--- config.mk ---
export PLATFORM = ihp-sg13g2
export DESIGN_NAME = fetch_pc
export DESIGN_NICKNAME = d
export VERILOG_FILES = /design/src/rtl/fetch_pc.sv
export SDC_FILE = /design/constraint.sdc
export NUM_CORES = 1
export LEC_CHECK = 0
export ABC_CLOCK_PERIOD_IN_PS = 1900
export BUFFER_PORTS_ARGS = -buffer_cell sg13g2_buf_4
export CORE_ASPECT_RATIO = 0.75
export CORE_MARGIN = 30
export CORE_UTILIZATION = 25
export CTS_CLUSTER_SIZE = 6
export DETAILED_ROUTE_END_ITERATION = 10
export PLACE_DENSITY = 0.42
export SYNTH_ARGS = -nofsm -noshare
export SYNTH_HDL_FRONTEND = slang
export SYNTH_SLANG_ARGS = --single-unit
--- constraint.sdc ---
create_clock -name clk -period 1.9 [get_ports clk]
set_input_delay 0 -clock clk [delete_from_list [all_inputs] [get_ports clk]]
set_output_delay 0 -clock clk [all_outputs]
set_load 0.005 [all_outputs]
--- src/rtl/fetch_pc.sv ---
// Program counter and fetch sequencing for the instruction memory.
// Runs IDLE -> RUN -> HALTED with a branch-target LUT and an instruction count.
module fetch_pc #(
  parameter int unsigned PC_BITS      = 12,
  parameter int unsigned LUT_IDX_BITS = 3,
  parameter int unsigned CNT_BITS     = 16,
  parameter int unsigned START_ADDR   = 0
) (
  input  logic                    clk,
  input  logic                    reset,
  input  logic                    start,
  input  logic                    stall,
  input  logic                    halt,
  input  logic                    branch_taken,
  input  logic [LUT_IDX_BITS-1:0] branch_idx,
  input  logic                    lut_we,
  input  logic [LUT_IDX_BITS-1:0] lut_waddr,
  input  logic [PC_BITS-1:0]      lut_wdata,
  output logic [PC_BITS-1:0]      pc,
  output logic                    pc_valid,
  output logic                    done,
  output logic [CNT_BITS-1:0]     instr_count
);

  localparam int unsigned LUT_N = 2 ** LUT_IDX_BITS;
  localparam logic [PC_BITS-1:0] PC_START = PC_BITS'(START_ADDR);

  typedef enum logic [1:0] {
    S_IDLE,
    S_RUN,
    S_HALTED
  } state_e;

  state_e                state_q, state_d;
  logic [PC_BITS-1:0]    pc_q, pc_d;
  logic [CNT_BITS-1:0]   cnt_q, cnt_d;
  logic [CNT_BITS-1:0]   cnt_inc;
  logic [PC_BITS-1:0]    lut_q [LUT_N];

  // Counter sticks at all-ones instead of wrapping.
  assign cnt_inc = (&cnt_q) ? cnt_q : cnt_q + CNT_BITS'(1);

  always_comb begin
    state_d = state_q;
    pc_d    = pc_q;
    cnt_d   = cnt_q;
    unique case (state_q)
      S_IDLE: begin
        pc_d = PC_START;
        if (start) begin
          state_d = S_RUN;
          cnt_d   = '0;
        end
      end
      S_RUN: begin
        if (halt) begin
          state_d = S_HALTED;
          cnt_d   = cnt_inc;
        end else if (stall) begin
          pc_d  = pc_q;
        end else if (branch_taken) begin
          pc_d  = lut_q[branch_idx];
          cnt_d = cnt_inc;
        end else begin
          pc_d  = pc_q + PC_BITS'(1);
          cnt_d = cnt_inc;
        end
      end
      S_HALTED: begin
        if (start) begin
          state_d = S_RUN;
          pc_d    = PC_START;
          cnt_d   = '0;
        end
      end
      default: begin
        state_d = S_IDLE;
        pc_d    = PC_START;
        cnt_d   = '0;
      end
    endcase
  end

  always_ff @(posedge clk) begin
    if (reset) begin
      state_q <= S_IDLE;
      pc_q    <= PC_START;
      cnt_q   <= '0;
    end else begin
      state_q <= state_d;
      pc_q    <= pc_d;
      cnt_q   <= cnt_d;
    end
  end

  // Branch reads see the pre-edge entry; a write lands at the edge.
  always_ff @(posedge clk) begin
    if (reset) begin
      for (int i = 0; i < LUT_N; i++) begin
        lut_q[i] <= '0;
      end
    end else if (lut_we) begin
      lut_q[lut_waddr] <= lut_wdata;
    end
  end

  assign pc          = pc_q;
  assign pc_valid    = (state_q == S_RUN);
  assign done        = (state_q == S_HALTED);
  assign instr_count = cnt_q;

endmodule

=== After elaboration in Yosys (flattened, before gate mapping) ===
Memories as Yosys holds them, arrays and structs flattened.
Cells that the tools add are included.

* Output and inout port bits: 30
* Memory bits (writable): 96
* Memories: 1
* Flip-flop bits (word level): 30
* Word-level logic and storage cells: 42
* Memory bits (read-only): 0
* Bits in latches: 0

* $lt $le $gt $ge: 0
* $mul: 0
* Equality and inequality tests: 8
* Shifts and indexed selects: 0
* Bitwise logic cells: 0
* Reduce and logical (&&, ||, !) cells: 7
* Muxes and demuxes: 21
* Divide/modulo/power cells: 0
* $add $sub $neg: 2

{| class="wikitable"
|+ Memory list
! name !! words !! bits a word !! read ports !! clocked after memory_dff !! wr ports !! line !! RTL
|-
| lut_q || 8 || 12 || 1 || 0 || 8 || 38 || <nowiki>logic [PC_BITS-1:0] lut_q [LUT_N];</nowiki>
|}

{| class="wikitable"
|+ Operators by type and width
! kind !! number
|-
| two-way mux 16 bit || 4
|-
| two-way mux 12 bit || 5
|-
| one-hot mux 16 bit (2 select lines) || 1
|-
| one-hot mux 12 bit (2 select lines) || 1
|-
| adder 16 x 1 -> 16 bit, second input constant || 1
|-
| AND reduction 16 bit || 1
|-
| adder 12 x 1 -> 12 bit, second input constant || 1
|-
| OR reduction 12 bit || 1
|-
| != test 2 bit, second input constant || 4
|-
| two-way mux 1 bit || 6
|-
| two-way mux 2 bit || 2
|-
| one-hot mux 2 bit (2 select lines) || 1
|-
| AND reduction 2 bit || 2
|-
| two-way mux 3 bit || 1
|-
| != test 3 bit, second input constant || 1
|-
| AND reduction 3 bit || 1
|-
| == test 2 x 1 -> 1 bit, second input constant || 1
|-
| == test 2 bit, second input constant || 1
|-
| zero test 2 bit || 1
|-
| != test 2 x 1 -> 1 bit, second input constant || 1
|-
| OR reduction 2 bit || 1
|}

=== Longest topological paths before layout ===
Gate-level depths: netlist (run 1).

* Depth in word-level cells: 5
* Gate-level depth with buffers: 8

=== Worst setup path before layout (run 1) ===
Ideal clock, no wire load.

* Path kind: flip-flop to flip-flop
* Start: register cnt_q[2], in the netlist instr_count[2]
* End: register cnt_q[14], in the netlist instr_count[14]
* Cell stages (with the launch flop): 7
* Path slack: 717 ps
* Period minus slack after synthesis: 1,183 ps
* Arrival time: 1,062 ps
* Setup time: 121 ps
* Path through: dfrbpq_1 > nand4_1 > buf_4 > nor4_2 > nor2b_2 > and4_1 > nor3_2

* Word-level cells in the longest chain between the ends: 5
* Elaborated cells on any way between the ends: 6
* Those cells by class: add/sub (1); mux (4); reduce/logical (1)

{| class="wikitable"
|+ RTL lines
! item !! line !! RTL
|-
| from (decl) || 36 || <nowiki>logic [CNT_BITS-1:0] cnt_q, cnt_d;</nowiki>
|-
| from (signal assigned) || 92 || <nowiki>cnt_q <= cnt_d;</nowiki>
|-
| adder 16 x 1 -> 16 bit or AND reduction 16 bit (tied branches) || 41 || <nowiki>assign cnt_inc = (&cnt_q) ? cnt_q : cnt_q + CNT_BITS'(1);</nowiki>
|-
| two-way mux 16 bit (*) || 41 ||
|-
| two-way mux 16 bit || 59 || <nowiki>end else if (stall) begin</nowiki>
|-
| two-way mux 16 bit (*) || 56 || <nowiki>if (halt) begin</nowiki>
|-
| one-hot mux 16 bit (2 select lines) (*) || 47 || <nowiki>unique case (state_q)</nowiki>
|}

Every way passes the cells marked *; elsewhere a longest branch is shown, timed or not. The select of a mux whose other input is x is not followed.
A chain may end at the register's enable or synchronous reset.

=== Worst setup path in the final report (run 1) ===
* Start: register cnt_q[8], in the netlist instr_count[8]
* End: register cnt_q[6], in the netlist instr_count[6]

* Word-level cells in the longest chain between the ends: 5

{| class="wikitable"
|+ RTL lines
! item !! line
|-
| AND reduction 16 bit (*) || 41
|-
| two-way mux 16 bit (*) || 41
|-
| two-way mux 16 bit || 59
|-
| two-way mux 16 bit (*) || 56
|-
| one-hot mux 16 bit (2 select lines) (*) || 47
|}

Marks and branches as above.

==> impl_metrics.csv, run 1 <==
group,metric,value,unit
status,status,"finished with violations",
status,failed_checks,"fanout limit",
floorplanning,die_x,315.8,um
global_routing,grtUsageTotal,4.723,%
sta,finalSetupTns,0,ps
logic_synthesis,yosysMostFrequentCell,"dfrbpq_1",
floorplanning,die_h,251.9,um
power,clockPowerShare,46.5,%
clock_network,cts.path.max_buffers,3,
logic_synthesis,syn-instance-count,723,
floorplanning,core_area,48260,um^2
logic_synthesis,yosysTopAreaCell,"dfrbpq_1",
clock_network,cts_sinks,126,
logic_synthesis,synthTopCellsByCount,"dfrbpq_1 (126), nand2_1 (113), o21ai_1 (113), nand2b_1 (105), buf_1 (50)",
clock_network,clock-root-buffer,"buf_8",
power,seq_power_share,48.4,%
logic_synthesis,synth-seq-cells,126,
routing,via_per_inst,5.609,
final_layout,final_cells,974,
clock_network,cts_setup_buffers,0,
worst_setup_path,r2r-start,"instr_count[8]",
power,ir_worst_vdd,4.636,mV
sta,setup_ws,379.6,ps
floorplanning,start_util,25.42,%
sta,drv_fanout,1,
sta,final-setup-viol-count,0,
clock_network,cts_hold_buf,22,
worst_setup_path,r2r-end,"instr_count[6]",
placement,place_congestion,0.4681,
global_routing,overflow,0,
logic_synthesis,synth.distinct_cells,36,
worst_setup_path,setup.worst_path.start_class,"flop",
routing,first_pass_iters,4,
clock_network,tritoncts,"done",
logic_synthesis,synth_top_flop_cell,"dfrbpq_1",
logic_synthesis,synth_area_leaders,"dfrbpq_1 (50%), o21ai_1 (8.4%), nand2b_1 (7.8%), mux4_1 (7.5%), nand2_1 (6.7%)",
final_layout,postLayoutCoreUtil,32.67,%
placement,port_buffers,54,
sta,worst_pin_slew,374.7,ps
routing,antenna_left,0,
logic_synthesis,avgSynthCellArea,16.97,um^2
hold_path,hold_path_class,"in2reg",
sta,slew_violations,0,
sta,slew_headroom,85.06,%
power,switchingPower,1.243,mW
final_layout,final_nets,999,
power,internal-power,6.342,mW
sta,finalCriticalPeriod,1520,ps
hold_path,hold_path_depth,4,
final_layout,postLayoutCellArea,15770,um^2
global_routing,grt_max_degree,17,
worst_setup_path,reg2reg_depth,5,
global_routing,grt_util_metal3,8.132,%
floorplanning,pin_count,55,
worst_setup_path,critPathCaptureType,"flop",
sta,period_share,80.02,%
placement,dp_slack,414.8,ps
clock_network,cts_max_level,5,
sta,whs,36.34,ps
logic_synthesis,netlist.area_leader.share,50.31,%
power,cellLeakagePower,2113,nW
placement,dp_hpwl,20750,um
power,pwr_density_cell,481.2,nW/um^2
power,power.total,7.587,mW
hold_path,holdCritStartpoint,"branch_idx[1]",
final_layout,num_antenna_cells,0,
global_routing,use_metal4,0,%
final_layout,fillers,3167,
global_routing,busiest_layer,"Metal2",
global_routing,antenna_found_initial,0,
logic_synthesis,netlist_area,12270,um^2
sta,skew,4.843,ps
global_routing,grt_pass1_vias,5835,
final_layout,drive_gt1_share,13.24,%
logic_synthesis,synth_seq_area_share,50.31,%
worst_setup_path,path_max_fanout,7,
clock_network,clkSlewWorstSetupHoldPaths,20,ps
clock_network,clk-insertion-delay-late,370,ps
power,comb_power_share,5.0,%
worst_setup_path,regToRegSetupSlack,380,ps
sta,clock.fmax,657.7,MHz
global_routing,grt_util_metal2,11.04,%
floorplanning,fp.dieArea,79530,um^2
placement,dp.cells,901,
clock_network,cts.repair.resized,0,
routing,wl_per_cell,28.51,um
sta,rsz0062_at_grt,"false",
clock_network,numCtsBuffers,49,
worst_setup_path,crit_type,"reg2reg",
global_routing,grt_pass1_wl,42030,um
sta,hold_viol,0,
worst_setup_path,arrival,1740,ps
worst_setup_path,worstPathRequired,2120,ps
floorplanning,tap_cells,0,
routing,wl,27770,um
final_layout,syn_to_final_growth,28.51,%
placement,post_dp_cell_area,13890,um^2
floorplanning,placementRows,50,
routing,vias,5463,
routing,drc,0,
routing,drt_first_iter_violations,167,
power,switching_share,16.38,%
hold_path,min_to,"pc[3]",
logic_synthesis,yosys_warnings,1,
run,maxCapViolations,0,
registers in the layout, indices dropped and copies added, names as in the netlist:
name	flops
pc	12
state_q	2
lut_q	96
instr_count	16
kinds of logic after synthesis:
logic type                after synthesis  synth area share (%)
and+or+nand+nor                       316                 22.80
AOI/OAI and AO/OA                     161                 12.69
DFF                                   126                 50.31
buffers and inverters                  85                 5.265
muxes                                  32                 8.637
xor gates and xnor gates                2                0.2366
other                                   1               0.05916
layout by cell type, fill, tap and decap left out, types with 2 or more instances in the layout:
master           n
a21o_1           6
a21oi_1         23
a21oi_2          2
a221oi_1         9
a22oi_1          8
and2_1           5
and3_1           9
and4_1           4
buf_1           59
buf_16          16
buf_2            4
buf_4           54
buf_8           33
dfrbpq_1       126
dlygate4sd3_1   22
inv_1           23
mux2_1           8
mux4_1          24
nand2_1        113
nand2_2          2
nand2b_1       105
nand3_1         14
nand4_1          5
nor2_1          16
nor2_2           7
nor2b_1         10
nor2b_2          2
nor3_1           9
nor3_2           5
nor4_1           3
nor4_2           2
o21ai_1        113
or2_1            2
tiehi          126
xnor2_1          2
how the worst max path moves through the flow:
stage	startpoint	end	slack (ps)	cells past startpoint
final	instr_count[8]	instr_count[6]	380	5
after global routing	instr_count[8]	instr_count[5]	220	5
after CTS	instr_count[8]	instr_count[6]	410	5
after detailed placement	instr_count[8]	instr_count[6]	410	5
after global placement	instr_count[9]	instr_count[3]	450	5
after floorplan	instr_count[2]	instr_count[14]	720	6
per-layer routing:
| metal | vias up | wire length [um] |
|---|---|---|
| Metal3 | 18 | 13020 |
| Metal4 | 0 | 81 |
| Metal2 | 2481 | 14670 |
| Metal5 | - | 0 |
| Metal1 | 2964 | - |
cell type report:
type / instances / area [um^2] / area share [%]
tie: 126 / 914.5 / 5.800
timing repair buffer: 139 / 1608 / 10.20
multi-input combinational: 511 / 5443 / 34.52
clock buffer: 49 / 1504 / 9.540
clock inverter: 2 / 10.89 / 0.06905
inverter: 21 / 114.3 / 0.7250
sequential: 126 / 6173 / 39.15
power groups by stage:
stage	Clock [mW]	Combinational, mW	Sequential [mW]
2_1_floorplan	0	0.258	3.70
3_5_place_dp	0	0.358	3.70
3_3_place_gp	0	0.360	3.70
6_report	3.53	0.382	3.67
5_1_grt	3.72	0.424	3.68
4_1_cts	3.59	0.387	3.67
critical path: stages, from the launching register on:
cell	delay (ps)
dfrbpq_1	220
nand4_1	320
nor4_2	310
a21oi_2	200
buf_1	180
a221oi_1	160
(Power assumes the default switching activity.)
==> run 2: changes to the inputs <==
--- a/config.mk
+++ b/config.mk
@@ -5,7 +5,7 @@
 export SDC_FILE = /design/constraint.sdc
 export NUM_CORES = 1
 export LEC_CHECK = 0
-export ABC_CLOCK_PERIOD_IN_PS = 1900
+export ABC_CLOCK_PERIOD_IN_PS = 1500
 export BUFFER_PORTS_ARGS = -buffer_cell sg13g2_buf_4
 export CORE_ASPECT_RATIO = 0.75
 export CORE_MARGIN = 30
==> constraint.sdc (replaced) <==
create_clock -name clk -period 1.5 [get_ports clk]
set_input_delay 0 -clock clk [delete_from_list [all_inputs] [get_ports clk]]
set_output_delay 0 -clock clk [all_outputs]
set_load 0.005 [all_outputs]
==> run 2 against run 1 <==
  * The run still ends with fanout limit unresolved
  * First-iteration DRC count decreased by 0.60%
  * Clock skew increased by 5.2 ps
  * Combinational power grew 29%
  * Fmax grew 16%
  * Flip-flop and latch count stayed put
  * Cell area is 0.67% higher
  * Highest routed layer unchanged
  * Count of clock-buffer cells in the layout unchanged
  * Critical endpoint is now instr_count[9]
  * Largest cell class unchanged
  * Wire length down 1.7%
==> impl_metrics.csv, run 2 (synthesis results as in run 1) <==
group,metric,value,unit
placement,port_buffers,54,
worst_setup_path,slowest_stage,"nand4_1",
sta,final-setup-viol-count,0,
routing,via_per_inst,5.456,
run,maxCapViolations,0,
floorplanning,fp.dieArea,79530,um^2
clock_network,clk-insertion-delay-late,370,ps
worst_setup_path,path_buf_inv,1,
worst_setup_path,path_depth,6,
sta,skew,10.08,ps
routing,drt_first_iter_violations,166,
final_layout,drive_gt1_share,13.85,%
floorplanning,start_util,25.42,%
final_layout,num_antenna_cells,0,
sta,rsz0062_at_grt,"false",
final_layout,syn_to_final_growth,29.37,%
worst_setup_path,setup.worst_path.start_class,"flop",
floorplanning,pin_count,55,
floorplanning,die_x,315.8,um
clock_network,clock-root-buffer,"buf_8",
placement,dp_hpwl,20730,um
sta,clock.fmax,762.7,MHz
worst_setup_path,path_max_fanout,7,
sta,worst_pin_slew,339.6,ps
routing,vias,5358,
final_layout,final_nets,1007,
worst_setup_path,critPathCaptureType,"flop",
clock_network,cts.repair.resized,0,
status,status,"finished with violations",
worst_setup_path,critPathMaxStageDelay,240,ps
routing,wl_per_cell,27.79,um
sta,hold_viol,0,
final_layout,mostFrequentLayoutCells,"dfrbpq_1 (126), tiehi (126), nand2_1 (113), o21ai_1 (113), nand2b_1 (105)",
placement,place_congestion,0.4669,
floorplanning,die_h,251.9,um
worst_setup_path,crit_chain,"nand4_1 -> nor4_2 -> a21oi_2 -> buf_1 -> and3_1 -> a21o_1",
worst_setup_path,r2r-start,"instr_count[8]",
floorplanning,core_area,48260,um^2
sta,slew_violations,0,
clock_network,cts_max_level,5,
routing,antenna_left,0,
global_routing,grt_pass1_wl,41610,um
power,pwr_density_cell,605.3,nW/um^2
routing,first_pass_iters,4,
floorplanning,placementRows,50,
routing,wl,27290,um
worst_setup_path,crit_type,"reg2reg",
sta,slew_headroom,86.46,%
clock_network,clkSlewWorstSetupHoldPaths,30,ps
routing,drc,0,
worst_setup_path,r2r-end,"instr_count[9]",
power,ir_worst_vdd,7.996,mV
power,cellLeakagePower,2109,nW
worst_setup_path,cp_top_family,"simple AND/OR/NAND/NOR gates",
worst_setup_path,regToRegSetupSlack,190,ps
worst_setup_path,endpoint,"instr_count[9]",
sta,period_share,87.41,%
global_routing,grtUsageTotal,4.677,%
worst_setup_path,reg2reg_depth,6,
worst_setup_path,critPathLaunch,"instr_count[8]",
clock_network,numCtsBuffers,49,
worst_setup_path,arrival,1560,ps
final_layout,regMostFlops,"lut_q",
clock_network,tritoncts,"done",
worst_setup_path,worstPathRequired,1750,ps
global_routing,grt_pass1_vias,5809,
global_routing,grt_max_degree,17,
sta,finalSetupTns,0,ps
global_routing,antenna_found_initial,0,
sta,drv_fanout,1,
floorplanning,tap_cells,0,
status,failed_checks,"fanout limit",
power,power.total,9.607,mW
sta,finalCriticalPeriod,1311,ps
clock_network,cts_sinks,126,
final_layout,largest_reg_flops,96,
final_layout,postLayoutCoreUtil,32.89,%
clock_network,cts.path.max_buffers,3,
hold_path,hold_path_class,"in2reg",
global_routing,overflow,0,
## run 2: changes by cell type in the layout (fill, tap and decap cells not counted)
cell,before,now
dlygate4sd3_1,22,23
buf_8,33,34
buf_4,54,56
buf_2,4,8
## run 2: cell type report
cell class	instances	area [um^2]
fillers	3176	32390
tie cells	126	914.5
multi-input cells	511	5443
flip-flops and latches	126	6173
repair buffers	147	1713
clock inverters	2	10.89
inverters	21	114.3
clock buffers	49	1504
## run 2: stage by stage
| stage | setup slack (ps) | instance area [um^2] | hold WS, ps | instances |
|---|---|---|---|---|
| 3_3_place_gp | 137.9 | 13970 | 195.1 | 906 |
| 2_1_floorplan | 316.9 | 13180 | 128.4 | 848 |
| 3_5_place_dp | 105.7 | 13970 | 198.8 | 906 |
| 4_1_cts | 94.94 | 15860 | 66.17 | 980 |
| 6_report | 188.8 | 15870 | 72.50 | 982 |
| 5_1_grt | 25.12 | 15870 | 77.04 | 982 |
## run 2: worst min path at each step
stage	end	startpoint	slack, ps	cells past startpoint
floorplan	state_q[1]	halt	130	2
global placement	lut_q[4][1]	lut_wdata[1]	200	3
finish	lut_q[1][7]	lut_we	70	6
global route	lut_q[1][7]	lut_we	80	6
detailed placement	lut_q[1][4]	lut_wdata[4]	200	3
CTS	lut_q[1][7]	lut_we	70	6
## run 2: worst min-delay path, cell delays in order
cell	delay (ps)
buf_4	60
nor2b_2	100
nand2_2	80
nor3_2	80
nand2_1	50
o21ai_1	40
## run 2: per-layer routing
metal	track usage [%]	wire, um
Metal4	0	31
Metal3	8.102	12840
Metal2	10.88	14420
Metal5	0	0
## run 2: repair_timing
item / in CTS / in global routing
setup endpoints to repair: 0 / 3
setup buffers: 0 / 2
hold endpoints to repair: 111 / 0
hold buffers: 23 / 0
## run 2: power by group
| group | switching, mW | internal [mW] |
|---|---|---|
| Sequential | 0.0210 | 4.63 |
| Combinational | 0.243 | 0.249 |
| Clock | 1.30 | 3.16 |
| Total | 1.56 | 8.04 |
==> run 3: changes to the inputs <==
--- a/config.mk
+++ b/config.mk
@@ -9,10 +9,10 @@
 export BUFFER_PORTS_ARGS = -buffer_cell sg13g2_buf_4
 export CORE_ASPECT_RATIO = 0.75
 export CORE_MARGIN = 30
-export CORE_UTILIZATION = 25
+export CORE_UTILIZATION = 51
 export CTS_CLUSTER_SIZE = 6
 export DETAILED_ROUTE_END_ITERATION = 10
-export PLACE_DENSITY = 0.42
+export PLACE_DENSITY = 0.73
 export SYNTH_ARGS = -nofsm -noshare
 export SYNTH_HDL_FRONTEND = slang
 export SYNTH_SLANG_ARGS = --single-unit
==> constraint.sdc (replaced) <==
create_clock -name clk -period 1.5 [get_ports clk]
set_input_delay 0.075 -clock clk [delete_from_list [all_inputs] [get_ports clk]]
set_output_delay 0.075 -clock clk [all_outputs]
set_load 0.005 [all_outputs]
==> run 3 against run 2 <==
  * The flow still finishes with violations (fanout limit)
  * Global-route usage rose by 2.6 points
  * Via count rose by 6.7%
  * Count of clock-buffer cells in the layout did not move
  * Fmax fell by 3.0%
  * Hold slack got worse by 38 ps
  * Cell area fell by 0.50%
  * Wire length fell by 8.9%
  * Critical path depth did not move
  * Total power fell by 0.33%
  * Die area fell by 42%
  * Sequential share of layout area rose by 0.20 points
  * Clock power barely moved
  * Critical path type unchanged
==> impl_metrics.csv, run 3 (synthesis results as in run 1) <==
group,metric,value,unit
power,cellLeakagePower,599.3,nW
floorplanning,die_h,194.3,um
worst_setup_path,worstPathRequired,1740,ps
final_layout,multi_input_area,5443,um^2
worst_setup_path,setup.worst_path.start_class,"flop",
worst_setup_path,endpoint,"instr_count[9]",
final_layout,regMostFlops,"lut_q",
routing,via_per_inst,5.839,
global_routing,grt_max_degree,17,
worst_setup_path,path_max_fanout,7,
floorplanning,core_area,23620,um^2
sta,slew_violations,0,
placement,dp.cells,909,
final_layout,seqCellArea,6173,um^2
worst_setup_path,r2r-start,"instr_count[2]",
worst_setup_path,r2r-end,"instr_count[9]",
power,pwr_density_cell,606.3,nW/um^2
sta,period_share,90.11,%
floorplanning,die_x,239.1,um
status,status,"finished with violations",
final_layout,postLayoutCellArea,15790,um^2
clock_network,cts_sinks,126,
routing,vias,5716,
final_layout,num_antenna_cells,0,
placement,post_dp_cell_area,13980,um^2
clock_network,cts.path.max_buffers,3,
final_layout,mostFrequentLayoutCells,"dfrbpq_1 (126), tiehi (126), nand2_1 (113), o21ai_1 (113), nand2b_1 (105)",
sta,slew_headroom,85.60,%
power,ir_worst_vdd,11.98,mV
sta,hold_viol,0,
clock_network,clock-root-buffer,"buf_8",
sta,finalSetupTns,0,ps
hold_path,hold_path_depth,4,
clock_network,tritoncts,"done",
sta,finalCriticalPeriod,1352,ps
floorplanning,pin_count,55,
floorplanning,tap_cells,0,
floorplanning,placementRows,35,
worst_setup_path,critPathCaptureType,"flop",
clock_network,cts_max_level,5,
final_layout,drive_gt1_share,13.69,%
global_routing,grt_pass1_wl,39230,um
floorplanning,fp.dieArea,46460,um^2
sta,clock.fmax,739.9,MHz
sta,drv_fanout,1,
run,maxCapViolations,0,
sta,skew,15.31,ps
worst_setup_path,arrival,1600,ps
final_layout,final_nets,1004,
floorplanning,start_util,51.94,%
routing,antenna_left,0,
routing,first_pass_iters,4,
status,failed_checks,"fanout limit",
placement,port_buffers,54,
routing,wl,24860,um
clock_network,clk-insertion-delay-late,370,ps
placement,place_congestion,0.4938,
hold_path,hold_path_class,"in2reg",
global_routing,grtUsageTotal,7.231,%
worst_setup_path,reg2reg_depth,6,
worst_setup_path,crit_type,"reg2reg",
worst_setup_path,regToRegSetupSlack,150,ps
final_layout,syn_to_final_growth,28.72,%
clock_network,clkSlewWorstSetupHoldPaths,20,ps
routing,drc,0,
sta,worst_pin_slew,361.0,ps
sta,final-setup-viol-count,0,
sta,rsz0062_at_grt,"false",
placement,dp_hpwl,18710,um
global_routing,overflow,0,
final_layout,largest_reg_flops,96,
global_routing,antenna_found_initial,0,
clock_network,numCtsBuffers,49,
final_layout,fillers,1124,
routing,wl_per_cell,25.40,um
worst_setup_path,critPathLaunch,"instr_count[2]",
global_routing,grt_pass1_vias,6039,
routing,drt_first_iter_violations,282,
final_layout,final_cells,979,
-- run 3: cell count changes in the layout (fill, tap and decap cells not counted) --
cell	previous run	this run
buf_1	59	64
buf_2	8	6
dlygate4sd3_1	23	17
-- run 3: cell type report --
type | instances | area share, %
sequential | 126 | 39.09
multi-input combinational | 511 | 34.47
clock inverter | 2 | 0.06893
tie | 126 | 5.790
inverter | 21 | 0.7238
timing repair buffer | 144 | 10.34
clock buffer | 49 | 9.524
-- run 3: per-layer routing --
| metal | up-vias | global-route usage (%) | wire length [um] |
|---|---|---|---|
| Metal1 | 2988 | - | - |
| Metal2 | 2585 | 17.61 | 13080 |
| Metal3 | 138 | 11.98 | 11220 |
| Metal4 | 5 | 0.01921 | 493 |
| Metal5 | - | 0 | 72 |
-- run 3: worst min path at each step --
| stage | slack (ps) | startpoint | to |
|---|---|---|---|
| after floorplan | 200 | halt | state_q[1] |
| after global placement | 270 | lut_wdata[9] | lut_q[6][9] |
| after detailed placement | 270 | lut_wdata[10] | lut_q[6][10] |
| after CTS | 20 | lut_waddr[2] | lut_q[0][2] |
| after global routing | 40 | lut_waddr[2] | lut_q[0][2] |
| final | 30 | lut_waddr[2] | lut_q[0][2] |
-- run 3: power breakdown --
group,total [mW],internal (mW),switching [mW]
clock network,4.44,3.16,1.28
logic,0.484,0.242,0.242
registers,4.66,4.63,0.0232
-- run 3: through the flow --
stage               worst slack [ps]  hold slack (ps)  power [mW]  utilization, %
detailed placement             88.01            269.1       5.134           59.19
CTS                            79.71            22.79       9.586           66.77
finish                         148.4            34.74       9.575           66.85
global route                   45.73            35.59       9.823           66.85
global placement               145.6            265.4       5.122           59.19
floorplan                      316.9            203.4       5.009               -
-- run 3: worst max-delay path, cell delays in order, from the launching register on --
cell and delay (ps):
dfrbpq_1 240, nand4_1 220, buf_1 170, nor4_1 240, a21o_1 170, a21oi_1 60
a21o_1 120
-- run 3: repair_timing --
| item | in CTS | in global routing |
|---|---|---|
| endpoints found under the hold margin | 102 | 0 |
| setup buffers | 0 | 2 |
| gates resized for setup | 0 | 2 |
| setup endpoints to repair | 0 | 8 |
| hold buffers | 17 | 0 |
